`src/rtl/id_ex_operand_stage.sv`:
```
// rtl/id_ex_operand_stage.sv - ID/EX register with writeback bypass, EX forwarding and load-use bubble
module id_ex_operand_stage #(
  parameter int DW = 64,
  parameter int AW = 5,
  parameter int ZR = 31
) (
  input  logic          clk,
  input  logic          reset,
  input  logic          valid_id,
  input  logic [AW-1:0] Rn_id,
  input  logic [AW-1:0] Rm_id,
  input  logic [AW-1:0] Rd_id,
  input  logic          RegWrite_id,
  input  logic          MemRead_id,
  input  logic [DW-1:0] ReadData1,
  input  logic [DW-1:0] ReadData2,
  input  logic          exmem_RegWrite,
  input  logic [AW-1:0] exmem_Rd,
  input  logic [DW-1:0] exmem_data,
  input  logic          memwb_RegWrite,
  input  logic [AW-1:0] memwb_Rd,
  input  logic [DW-1:0] memwb_data,
  input  logic          ex_hold,
  input  logic          flush,
  output logic          valid_ex,
  output logic [AW-1:0] Rd_ex,
  output logic          RegWrite_ex,
  output logic          MemRead_ex,
  output logic [DW-1:0] OpA_ex,
  output logic [DW-1:0] OpB_ex,
  output logic [1:0]    fwdA_sel,
  output logic [1:0]    fwdB_sel,
  output logic          stall_id
);

  localparam logic [AW-1:0] ZR_A = AW'(ZR);

  logic          valid_q, valid_d;
  logic [AW-1:0] rn_q, rn_d, rm_q, rm_d, rd_q, rd_d;
  logic          regwrite_q, regwrite_d, memread_q, memread_d;
  logic [DW-1:0] opa_q, opa_d, opb_q, opb_d;

  logic          load_use;
  logic [DW-1:0] cap_a, cap_b;
  logic          exmem_ok, memwb_ok;

  assign exmem_ok = exmem_RegWrite && (exmem_Rd != ZR_A);
  assign memwb_ok = memwb_RegWrite && (memwb_Rd != ZR_A);

  assign load_use = valid_q && memread_q && valid_id && (rd_q != ZR_A) &&
                    ((rd_q == Rn_id) || (rd_q == Rm_id));

  assign stall_id = !reset && (load_use || ex_hold);

  // Regfile write and read land on the same edge, so the read port is stale on a collision.
  always_comb begin
    cap_a = ReadData1;
    cap_b = ReadData2;
    if (memwb_ok && (memwb_Rd == Rn_id)) cap_a = memwb_data;
    if (memwb_ok && (memwb_Rd == Rm_id)) cap_b = memwb_data;
    if (Rn_id == ZR_A) cap_a = '0;
    if (Rm_id == ZR_A) cap_b = '0;
  end

  always_comb begin
    valid_d    = valid_q;
    rn_d       = rn_q;
    rm_d       = rm_q;
    rd_d       = rd_q;
    regwrite_d = regwrite_q;
    memread_d  = memread_q;
    opa_d      = opa_q;
    opb_d      = opb_q;
    if (flush) begin
      valid_d = 1'b0;
    end else if (ex_hold) begin
      valid_d = valid_q;
    end else if (load_use) begin
      valid_d = 1'b0;
    end else begin
      valid_d    = valid_id;
      rn_d       = Rn_id;
      rm_d       = Rm_id;
      rd_d       = Rd_id;
      regwrite_d = RegWrite_id;
      memread_d  = MemRead_id;
      opa_d      = cap_a;
      opb_d      = cap_b;
    end
  end

  always_ff @(posedge clk or posedge reset) begin
    if (reset) begin
      valid_q    <= 1'b0;
      rn_q       <= '0;
      rm_q       <= '0;
      rd_q       <= ZR_A;
      regwrite_q <= 1'b0;
      memread_q  <= 1'b0;
      opa_q      <= '0;
      opb_q      <= '0;
    end else begin
      valid_q    <= valid_d;
      rn_q       <= rn_d;
      rm_q       <= rm_d;
      rd_q       <= rd_d;
      regwrite_q <= regwrite_d;
      memread_q  <= memread_d;
      opa_q      <= opa_d;
      opb_q      <= opb_d;
    end
  end

  // EX/MEM is the younger result, so it takes priority over MEM/WB.
  always_comb begin
    OpA_ex   = opa_q;
    fwdA_sel = 2'd0;
    if (exmem_ok && (exmem_Rd == rn_q)) begin
      OpA_ex   = exmem_data;
      fwdA_sel = 2'd1;
    end else if (memwb_ok && (memwb_Rd == rn_q)) begin
      OpA_ex   = memwb_data;
      fwdA_sel = 2'd2;
    end
  end

  always_comb begin
    OpB_ex   = opb_q;
    fwdB_sel = 2'd0;
    if (exmem_ok && (exmem_Rd == rm_q)) begin
      OpB_ex   = exmem_data;
      fwdB_sel = 2'd1;
    end else if (memwb_ok && (memwb_Rd == rm_q)) begin
      OpB_ex   = memwb_data;
      fwdB_sel = 2'd2;
    end
  end

  assign valid_ex    = valid_q;
  assign Rd_ex       = rd_q;
  assign RegWrite_ex = valid_q && regwrite_q;
  assign MemRead_ex  = valid_q && memread_q;

endmodule

```
`config.mk`:
```
export PLATFORM = ihp-sg13g2
export DESIGN_NAME = id_ex_operand_stage
export DESIGN_NICKNAME = d
export VERILOG_FILES = /design/src/rtl/id_ex_operand_stage.sv
export SDC_FILE = /design/constraint.sdc
export NUM_CORES = 1
export LEC_CHECK = 0
export BUFFER_PORTS_ARGS = -buffer_cell sg13g2_buf_2
export CORE_UTILIZATION = 54
export DETAILED_ROUTE_END_ITERATION = 10
export PLACE_DENSITY = 0.83
export SYNTH_ARGS = -nofsm -noshare
export SYNTH_HDL_FRONTEND = slang
export SYNTH_SLANG_ARGS = --single-unit
```
`constraint.sdc`:
```
create_clock -name clk -period 3.9 [get_ports clk]
set_input_delay 0.585 -clock clk [delete_from_list [all_inputs] [get_ports clk]]
set_output_delay 0.585 -clock clk [all_outputs]
set_load 0.1 [all_outputs]
```
`ihp-sg13g2_excerpts/config.mk`:
```
# From ihp-sg13g2/config.mk (excerpt)
# A value set with ?= is a default, which the design's own settings replace.
export DONT_USE_CELLS += \
sg13g2_lgcp_1 \
sg13g2_sighold \
sg13g2_slgcp_1 \
sg13g2_dfrbp_2
export CORE_MARGIN ?= 17.5
export PLACE_DENSITY ?= 0.65
export MIN_ROUTING_LAYER    ?= Metal2
export MAX_ROUTING_LAYER    ?= Metal5
```
`ihp-sg13g2_excerpts/tech.lef`:
```
# From ihp-sg13g2/lef/sg13g2_tech.lef (excerpt)
LAYER Metal1
  TYPE ROUTING ;
  DIRECTION HORIZONTAL ;
  PITCH 0.42 ;
  WIDTH 0.16 ;
END Metal1
LAYER Metal2
  TYPE ROUTING ;
  DIRECTION VERTICAL ;
  PITCH 0.48 ;
  WIDTH 0.20 ;
END Metal2
LAYER Metal3
  TYPE ROUTING ;
  DIRECTION HORIZONTAL ;
  PITCH 0.42 ;
  WIDTH 0.20 ;
END Metal3
LAYER Metal4
  TYPE ROUTING ;
  DIRECTION VERTICAL ;
  PITCH 0.48 ;
  WIDTH 0.20 ;
END Metal4
LAYER Metal5
  TYPE ROUTING ;
  DIRECTION HORIZONTAL ;
  PITCH 0.42 ;
  WIDTH 0.20 ;
END Metal5
# From ihp-sg13g2/lef/sg13g2_stdcell.lef (excerpt)
SITE CoreSite
  CLASS CORE ;
  SIZE 0.48 BY 3.78 ;
END CoreSite
```
`ihp-sg13g2_excerpts/setRC.tcl`:
```
# From ihp-sg13g2/setRC.tcl (excerpt)
# kohm/um and pF/um, for estimates until the routed wires are extracted.
set_layer_rc -layer Metal2 -resistance 2.53519E-03 -capacitance 1.69121E-04
set_layer_rc -layer Metal3 -resistance 1.54329E-03 -capacitance 1.82832E-04
set_layer_rc -layer Metal4 -resistance 6.31424E-04 -capacitance 1.66454E-04
set_layer_rc -layer Metal5 -resistance 6.84051E-04 -capacitance 8.57431E-05
set_wire_rc -signal -resistance 2.07259E-03 -capacitance 1.73072E-04
set_wire_rc -clock -resistance 2.48603E-03 -capacitance 1.44812E-04
```
`ihp-sg13g2_excerpts/cells.lib`:
```
/* Parts of the Liberty data used for synthesis and timing (excerpt, values as in the source).
   Cells: for some kinds of gate, the type with the most instances after synthesis. Some cells of
   the worst setup path after synthesis are included. Delay tables are given for some arcs of that
   path. Further tables are examples, with their first few index points only. Everything else is
   left out. */
/* ihp-sg13g2/lib/sg13g2_stdcell_typ_1p20V_25C.lib */
library (sg13g2_stdcell_typ_1p20V_25C) {
  delay_model : table_lookup;
  capacitive_load_unit (1,pf);
  leakage_power_unit : "1pW";
  time_unit : "1ns";
  voltage_unit : "1V";
  nom_temperature : 25;
  nom_voltage : 1.2;
  operating_conditions (sg13g2_stdcell_typ_1p20V_25C) {
    process : 1;
    temperature : 25;
    voltage : 1.2;
  }
  power_lut_template (POWER_7x7ds1) {
    variable_1 : input_transition_time;
    variable_2 : total_output_net_capacitance;
  }
  lu_table_template (TIMING_DELAY_7x7ds1) {
    variable_1 : input_net_transition;
    variable_2 : total_output_net_capacitance;
  }
  power_lut_template (passive_POWER_7x1ds1) {
    variable_1 : input_transition_time;
  }
  cell (sg13g2_and2_1) {
    area : 9.072;
    pin (X) {
      direction : "output";
      function : "(A*B)";
      timing () {
        related_pin : "A";
        timing_sense : positive_unate;
        timing_type : combinational;
        cell_rise (TIMING_DELAY_7x7ds1) {
          index_1 ("0.0186, 0.0966, 0.174, 0.3294, 0.6408, 1.263, 2.5074");
          index_2 ("0.001, 0.0234, 0.039, 0.0648, 0.108, 0.18, 0.3");
          values ( \
            "0.0662975, 0.135082, 0.178785, 0.250414, 0.370133, 0.569514, 0.901405", \
            "0.0984872, 0.168245, 0.211872, 0.283658, 0.403311, 0.603293, 0.934841", \
            "0.119611, 0.190195, 0.234048, 0.305842, 0.425474, 0.624939, 0.957404", \
            "0.149466, 0.222967, 0.266575, 0.337999, 0.457728, 0.657588, 0.989787", \
            "0.189275, 0.270038, 0.31354, 0.384691, 0.503639, 0.703789, 1.03538", \
            "0.24278, 0.336912, 0.380839, 0.4522, 0.570777, 0.769751, 1.10164", \
            "0.314294, 0.430414, 0.478318, 0.550556, 0.670703, 0.870141, 1.2022" \
          );
        }
      }
    }
    pin (A) {
      direction : "input";
      capacitance : 0.00254256;
      rise_capacitance : 0.00254437;
      fall_capacitance : 0.00254074;
    }
    pin (B) {
      direction : "input";
      capacitance : 0.00253612;
      rise_capacitance : 0.0025895;
      fall_capacitance : 0.00248274;
    }
  }
  cell (sg13g2_dfrbpq_1) {
    area : 48.9888;
    cell_leakage_power : 510.516;
    pin (Q) {
      direction : "output";
      function : "IQ";
    }
    pin (CLK) {
      direction : "input";
      capacitance : 0.00276968;
      rise_capacitance : 0.00296935;
      fall_capacitance : 0.00253673;
      internal_power () {
        rise_power (passive_POWER_7x1ds1) {
          index_1 ("0.0186, 0.0966");
          values ( \
            "0.0110468, 0.0106605" \
          );
        }
      }
    }
    pin (D) {
      direction : "input";
      capacitance : 0.00141962;
      rise_capacitance : 0.00140953;
      fall_capacitance : 0.00142972;
    }
    pin (RESET_B) {
      direction : "input";
      capacitance : 0.00508666;
      rise_capacitance : 0.00509659;
      fall_capacitance : 0.00507838;
    }
    ff (IQ,IQN) {
      clear : "RESET_B'";
      clocked_on : "CLK";
      next_state : "D";
    }
  }
  cell (sg13g2_inv_1) {
    area : 5.4432;
    cell_leakage_power : 63.0032;
    pin (Y) {
      direction : "output";
      function : "!(A)";
      timing () {
        related_pin : "A";
        timing_sense : negative_unate;
        timing_type : combinational;
        cell_rise (TIMING_DELAY_7x7ds1) {
          index_1 ("0.0186, 0.0966, 0.174, 0.3294, 0.6408, 1.263, 2.5074");
          index_2 ("0.001, 0.0234, 0.039, 0.0648, 0.108, 0.18, 0.3");
          values ( \
            "0.0205647, 0.0848969, 0.128137, 0.199515, 0.318905, 0.518173, 0.849492", \
            "0.0398334, 0.127379, 0.172342, 0.243951, 0.363448, 0.563548, 0.894211", \
            "0.0494593, 0.16103, 0.211237, 0.285953, 0.405855, 0.604919, 0.93662", \
            "0.06145, 0.213087, 0.276414, 0.363301, 0.491278, 0.693125, 1.02497", \
            "0.0755205, 0.288689, 0.374069, 0.487653, 0.64212, 0.86334, 1.20383", \
            "0.0904964, 0.386189, 0.508826, 0.663145, 0.869187, 1.1435, 1.52963", \
            "0.103076, 0.507299, 0.680755, 0.904929, 1.19043, 1.56201, 2.05537" \
          );
        }
      }
    }
    pin (A) {
      direction : "input";
      capacitance : 0.00286745;
      rise_capacitance : 0.0029192;
      fall_capacitance : 0.00281571;
    }
  }
  cell (sg13g2_mux2_1) {
    area : 18.144;
    cell_leakage_power : 246.339;
    pin (X) {
      direction : "output";
      function : "(!S*A0)+(S*A1)";
      internal_power () {
        related_pin : "S";
        rise_power (POWER_7x7ds1) {
          index_1 ("0.0186, 0.0966");
          index_2 ("0.001, 0.0234, 0.039");
          values ( \
            "0.00907677, 0.00945737, 0.00948487", \
            "0.00898543, 0.00934673, 0.00940513" \
          );
        }
      }
    }
    pin (A0) {
      direction : "input";
      capacitance : 0.00278055;
      rise_capacitance : 0.00282301;
      fall_capacitance : 0.00273808;
    }
    pin (A1) {
      direction : "input";
      capacitance : 0.00288461;
      rise_capacitance : 0.0029269;
      fall_capacitance : 0.00284232;
    }
    pin (S) {
      direction : "input";
      capacitance : 0.00505031;
      rise_capacitance : 0.00509659;
      fall_capacitance : 0.00500403;
    }
  }
  cell (sg13g2_nand3_1) {
    area : 9.072;
    cell_leakage_power : 87.1848;
    pin (Y) {
      direction : "output";
      function : "!(A*B*C)";
    }
    pin (A) {
      direction : "input";
      capacitance : 0.00287977;
      rise_capacitance : 0.00291574;
      fall_capacitance : 0.0028438;
    }
    pin (B) {
      direction : "input";
      capacitance : 0.00300949;
      rise_capacitance : 0.00311491;
      fall_capacitance : 0.00290407;
    }
    pin (C) {
      direction : "input";
      capacitance : 0.00297917;
      rise_capacitance : 0.00310025;
      fall_capacitance : 0.00285809;
    }
  }
}
```
-- Yosys cells after proc, flatten, opt, wreduce, memory -nomap -nowiden
Index checks and enable logic that the tools add are counted.
- add/sub/neg operators: 0
- multipliers: 0
- div/mod/pow operators: 0
- magnitude comparators: 0
- eq/ne operators: 14
- shift operators: 0
- multiplexer cells: 15
- bitwise operators: 3
- reduce and logical (&&, ||, !) cells: 18
- operators with widths (kind ; count):
    64-bit two-way mux ; 8
    5-bit == test ; 8
    5-bit != test (second input constant) ; 3
    1-bit logical AND ; 14
    5-bit == test (second input constant) ; 2
    2-bit two-way mux ; 4
    1-bit two-way mux ; 3
    1-bit inverter ; 3
    3-bit AND reduction ; 1
    1-bit logical OR ; 2
    2-bit by 1-bit != test with 1-bit output (second input constant) ; 1
    1-bit logical NOT ; 1
- register bits: 146
- latch bits: 0
- RAM bits: 0
- ROM bits: 0
- bits of input ports: 290
- word-level logic and storage cells: 58
- memories kept: 0

-- Longest topological paths before layout
- word-level depth: 7
- gate-level depth with buffers: 10

-- Least setup slack after synthesis
OpenSTA, ideal clock, no wires.
- path type: input-to-output
- from: input port reset
- to: output port stall_id
- data arrival time: 3.346 ns
- path slack: -0.031 ns
- cell stages on the path: 2
- cells stage by stage: inv_1 and2_1
- longest elaborated chain between the ends: 2
- RTL lines (what ; line ; source):
    from (decl) ; 8 ; input logic reset,
    1-bit logical NOT (no source line) ; -- ;
    1-bit logical AND ; 53 ; assign stall_id = !reset && (load_use || ex_hold);
    to (decl) ; 33 ; output logic stall_id
No other way between the ends.

-- Worst setup path in the final report
- from: input port memwb_Rd[0]
- to: output port OpB_ex[29]
- longest elaborated chain between the ends: 5
- RTL lines (what ; line ; source):
    from (decl) ; 21 ; input logic [AW-1:0] memwb_Rd,
    5-bit != test ; 48 ; assign memwb_ok = memwb_RegWrite && (memwb_Rd != ZR_A);
    1-bit logical AND ; 48 ;
    1-bit logical AND * ; 133 ; end else if (memwb_ok && (memwb_Rd == rm_q)) begin
    64-bit two-way mux * ; 133 ;
    64-bit two-way mux * ; 130 ; if (exmem_ok && (exmem_Rd == rm_q)) begin
    to (decl) ; 30 ; output logic [DW-1:0] OpB_ex,
Every way passes the cells marked *; elsewhere a longest branch is shown, timed or not.

-- Cells and area after synthesis, for the excerpt's cell types
- cells by type (library cell ; count ; area of all instances (um^2)):
    mux2_1 ; 401 ; 7275.7
    dfrbpq_1 ; 146 ; 7152.4
    inv_1 ; 144 ; 783.8
    nand3_1 ; 134 ; 1215.6
    and2_1 ; 3 ; 27.2
    other types (21) ; 469 ; 6016.5
    total ; 1297 ; 22471.3

-- Worst setup path after synthesis, arc by arc
OpenSTA, ideal clock, no wires.
- path type: input-to-output
- input arrival: 0.5850 ns
- arc by arc (library cell ; pins ; edges ; input slew (ns) ; fanout ; load capacitance (pF) ; cell delay (ns) ; output arrival (ns)):
    inv_1 ; A to Y ; fall to rise ; 0.0000 ; 147 ; 0.7466 ; 2.0726 ; 2.6576
    and2_1 ; A to X ; rise to rise ; 3.0063 ; 1 ; 0.1000 ; 0.6884 ; 3.3460
- data arrival time: 3.3460 ns
- data required time: 3.3150 ns
- path slack: -0.0310 ns

==> impl_metrics.ini <==
[die]
initial_core_util = 0.5511
die-area_sq_um = 57120
die_h_um = 239.0
ios = 431
rows = 53
n_tap_cell = 0
core-area_sq_um = 40770
die_width_um = 239.0

[placement]
io_buffers = 430
gp_congestion = 0.6186
dpl_worst_slack_ns = 0.8391
dp_hpwl_mm = 47.93

[cells_and_area]
area_delta_synth_final_pct = 21.28
final_nets = 2135
utilization = 0.6684
diodes = 0
drive_gt1_frac = 0.2736

[yosys]
synth_xor_area_frac = 0.02455
synth_compound_area_frac = 0.1284
synth-seq-cells = 146
yosysUniqueCellTypes = 26
synth_warnings = 1
seq_area_frac_synth = 0.3183
yosys.area_share.simple = 0.06807
synthCells = 1297
syn_nets = 1587
muxShareOfSynthArea = 0.3238
synth_comb_area_leader = multiplexers
syn_area_per_cell_sq_um = 17.33
syn_area_sq_um = 22470

[timing]
setup_viol = 0
fanout_violations = 1
grt_setup_unrepaired = false
fin_crit_ns = 3.060
fmaxAchievable_mhz = 326.8
period_share = 0.7846
finClkSkew_ns = 0.004958
hold_viol_final = 0
tightestPinTransition_ns = 1.058
slew_headroom = 0.5781
worst_slack_ns = 0.8403
finalSetupTns_ns = 0
maxSlewViolCount = 0

[global_routing]
grt_max_degree = 17
grt-ovfl-total = 0
use_metal2 = 0.3208
grt_pass1_vias = 11790
grt_pass1_wl_mm = 87.06
antenna_found_initial = 0
metal4_usage = 0.004286
grtUsageTotal = 0.1311
grt_util_metal3 = 0.2112
busiest_layer = Metal2

[clock_tree]
cts_max_path_buffers = 3
cts_hold_buf = 0
cts_buffers = 49
h-tree-depth = 5
cts_tree = built
postCtsSetupRepairBufs = 0
path_clk_slew_ns = 0.02
clk_latency_ns = 0.36
root_buffer = buf_8
clock-sinks = 146
cts_resized = 0

[setup_path]
startpoint = memwb_Rd[0]
endpoint = OpB_ex[29]
criticalPathCategory = in -> out
rrSetupSlack_ns = 1.76
end_kind = output port
worstPathCellList = buf_2 -> and4_1 -> a21o_1 -> nor4_2 -> buf_8 -> buf_2 -> buf_1 -> mux2_1 -> mux2_1 -> buf_2
cp_slowest_stage_delay_ns = 0.39
critPathLaunchType = input pin
r2r-start = Rd_ex[4]$_DFFE_PP1P_
reg2reg_to = opb_q[51]$_DFFE_PP0P_
arrival_ns = 2.47
reg2regPathDepth = 7
crit_required_ns = 3.31
crit_top_cell = buf_2
worstPathMaxFanout = 8
crit_path_top_delay_cell = nor4_2

[power_and_ir_drop]
ir_drop_mv = 4.125
power_density_nw_per_um2 = 227.9
power_leakage_nw = 1050

[flow_run]
drv_cap = 0

[route]
num_vias = 11530
ant_nets = 0
dr.pass1.iters = 5
metal4_length_mm = 2.384
route.metal3.wl_mm = 26.67
wl_metal2_mm = 29.31
wl_mm = 58.39
vias_per_cell = 6.211
drt_iter0_drc = 755
wl_per_cell_um = 31.44
drc_errors = 0

[outcome]
status = finished with violations
failed_checks = max-fanout violations

[min_path]
hp-class = reg -> reg
[per-stage QoR]
stage | hold slack [ns] | std cells | instance area [sq um] | total power, mW
floorplan | 0.2979 | 1297 | 22470 | 3.999
global placement | 0.3083 | 1794 | 25670 | 4.391
detailed placement | 0.3114 | 1794 | 25670 | 4.421
CTS | 0.3157 | 1857 | 27250 | 6.211
global route | 0.3165 | 1857 | 27250 | 6.396
finish | 0.3165 | 1857 | 27250 | 6.210
[cells in the mapped netlist]
cell type / number / area share
a21o_1: 129 / 0.073
a21oi_1: 129 / 0.052
a221oi_1: 2 / 0.0013
a22oi_1: 1 / 0.00048
and2_1: 3 / 0.0012
and4_1: 1 / 0.00065
buf_1: 18 / 0.0058
buf_16: 10 / 0.020
buf_2: 53 / 0.021
buf_4: 18 / 0.012
buf_8: 41 / 0.043
dfrbpq_1: 146 / 0.32
inv_1: 144 / 0.035
mux2_1: 401 / 0.32
nand2_1: 3 / 0.00097
nand3_1: 134 / 0.054
nand4_1: 3 / 0.0015
nor2_1: 5 / 0.0016
nor2b_1: 3 / 0.0012
nor3_1: 3 / 0.0012
nor4_1: 2 / 0.00097
nor4_2: 4 / 0.0039
o21ai_1: 4 / 0.0016
or2_1: 2 / 0.00081
xnor2_1: 22 / 0.014
xor2_1: 16 / 0.010
[power breakdown]
| group | switching, mW | internal, mW |
|---|---|---|
| clock | 0.557 | 1.23 |
| combinational | 1.34 | 0.677 |
| sequential | 0.111 | 2.29 |
| total | 2.01 | 4.20 |
[final cells by class]
type / instances / area [sq um]
clock inverters: 14 / 76.20
repair buffers: 637 / 5492
inverters: 144 / 785.6
fillers: 1963 / 13520
flip-flops and latches: 146 / 7152
multi-input cells: 867 / 12240
clock buffers: 49 / 1504
[worst min path at each step]
stage                           from               endpoint  slack [ns]  cells after the start
2_1_floorplan  memread_q$_DFFE_PP0P_  memread_q$_DFFE_PP0P_        0.30                      1
3_3_place_gp   opa_q[49]$_DFFE_PP0P_  opa_q[49]$_DFFE_PP0P_        0.31                      1
3_5_place_dp    valid_ex$_DFFE_PP0P_   valid_ex$_DFFE_PP0P_        0.31                      2
4_1_cts                        flush   valid_ex$_DFFE_PP0P_        0.32                      2
5_1_grt                        flush   valid_ex$_DFFE_PP0P_        0.32                      2
6_report       opa_q[32]$_DFFE_PP0P_  opa_q[32]$_DFFE_PP0P_        0.32                      1
[state kept, by name (all words and copies together), names as in the netlist]
signal	count
rn_q	5
opb_q	64
memread_q	1
rm_q	5
opa_q	64
valid_ex	1
Rd_ex	5
regwrite_q	1
[cell families after synthesis]
kind of cell              Yosys count
AOI/OAI and AO/OA                 265
xor gates and xnor gates           38
buffers and inverters             284
DFF                               146
muxes                             401
and+or+nand+nor                   163
[critical path, delay by kind of cell]
kind	cells	cell delay, ns
AOI/OAI and AO/OA	1	0.15
buffers and inverters	5	0.87
muxes	2	0.34
and+or+nand+nor	2	0.52
[routing by layer]
layer   vias up  part of all wire
Metal5        -           0.00034
Metal4        2             0.041
Metal3      339              0.46
Metal2     5464              0.50
Metal1     5729                 -
[cells in the final DEF, fill, tap and decap left out, drive strengths merged, types with 4 or more instances in the layout]
cell type / synthesis / layout
xnor2: 22 / 22
a21o: 129 / 129
dfrbpq: 146 / 146
nand3: 134 / 134
nor2: 5 / 5
buf: 140 / 686
xor2: 16 / 16
inv: 144 / 158
o21ai: 4 / 4
nor4: 6 / 6
a21oi: 129 / 129
mux2: 401 / 401
(Power assumes the default switching activity.)
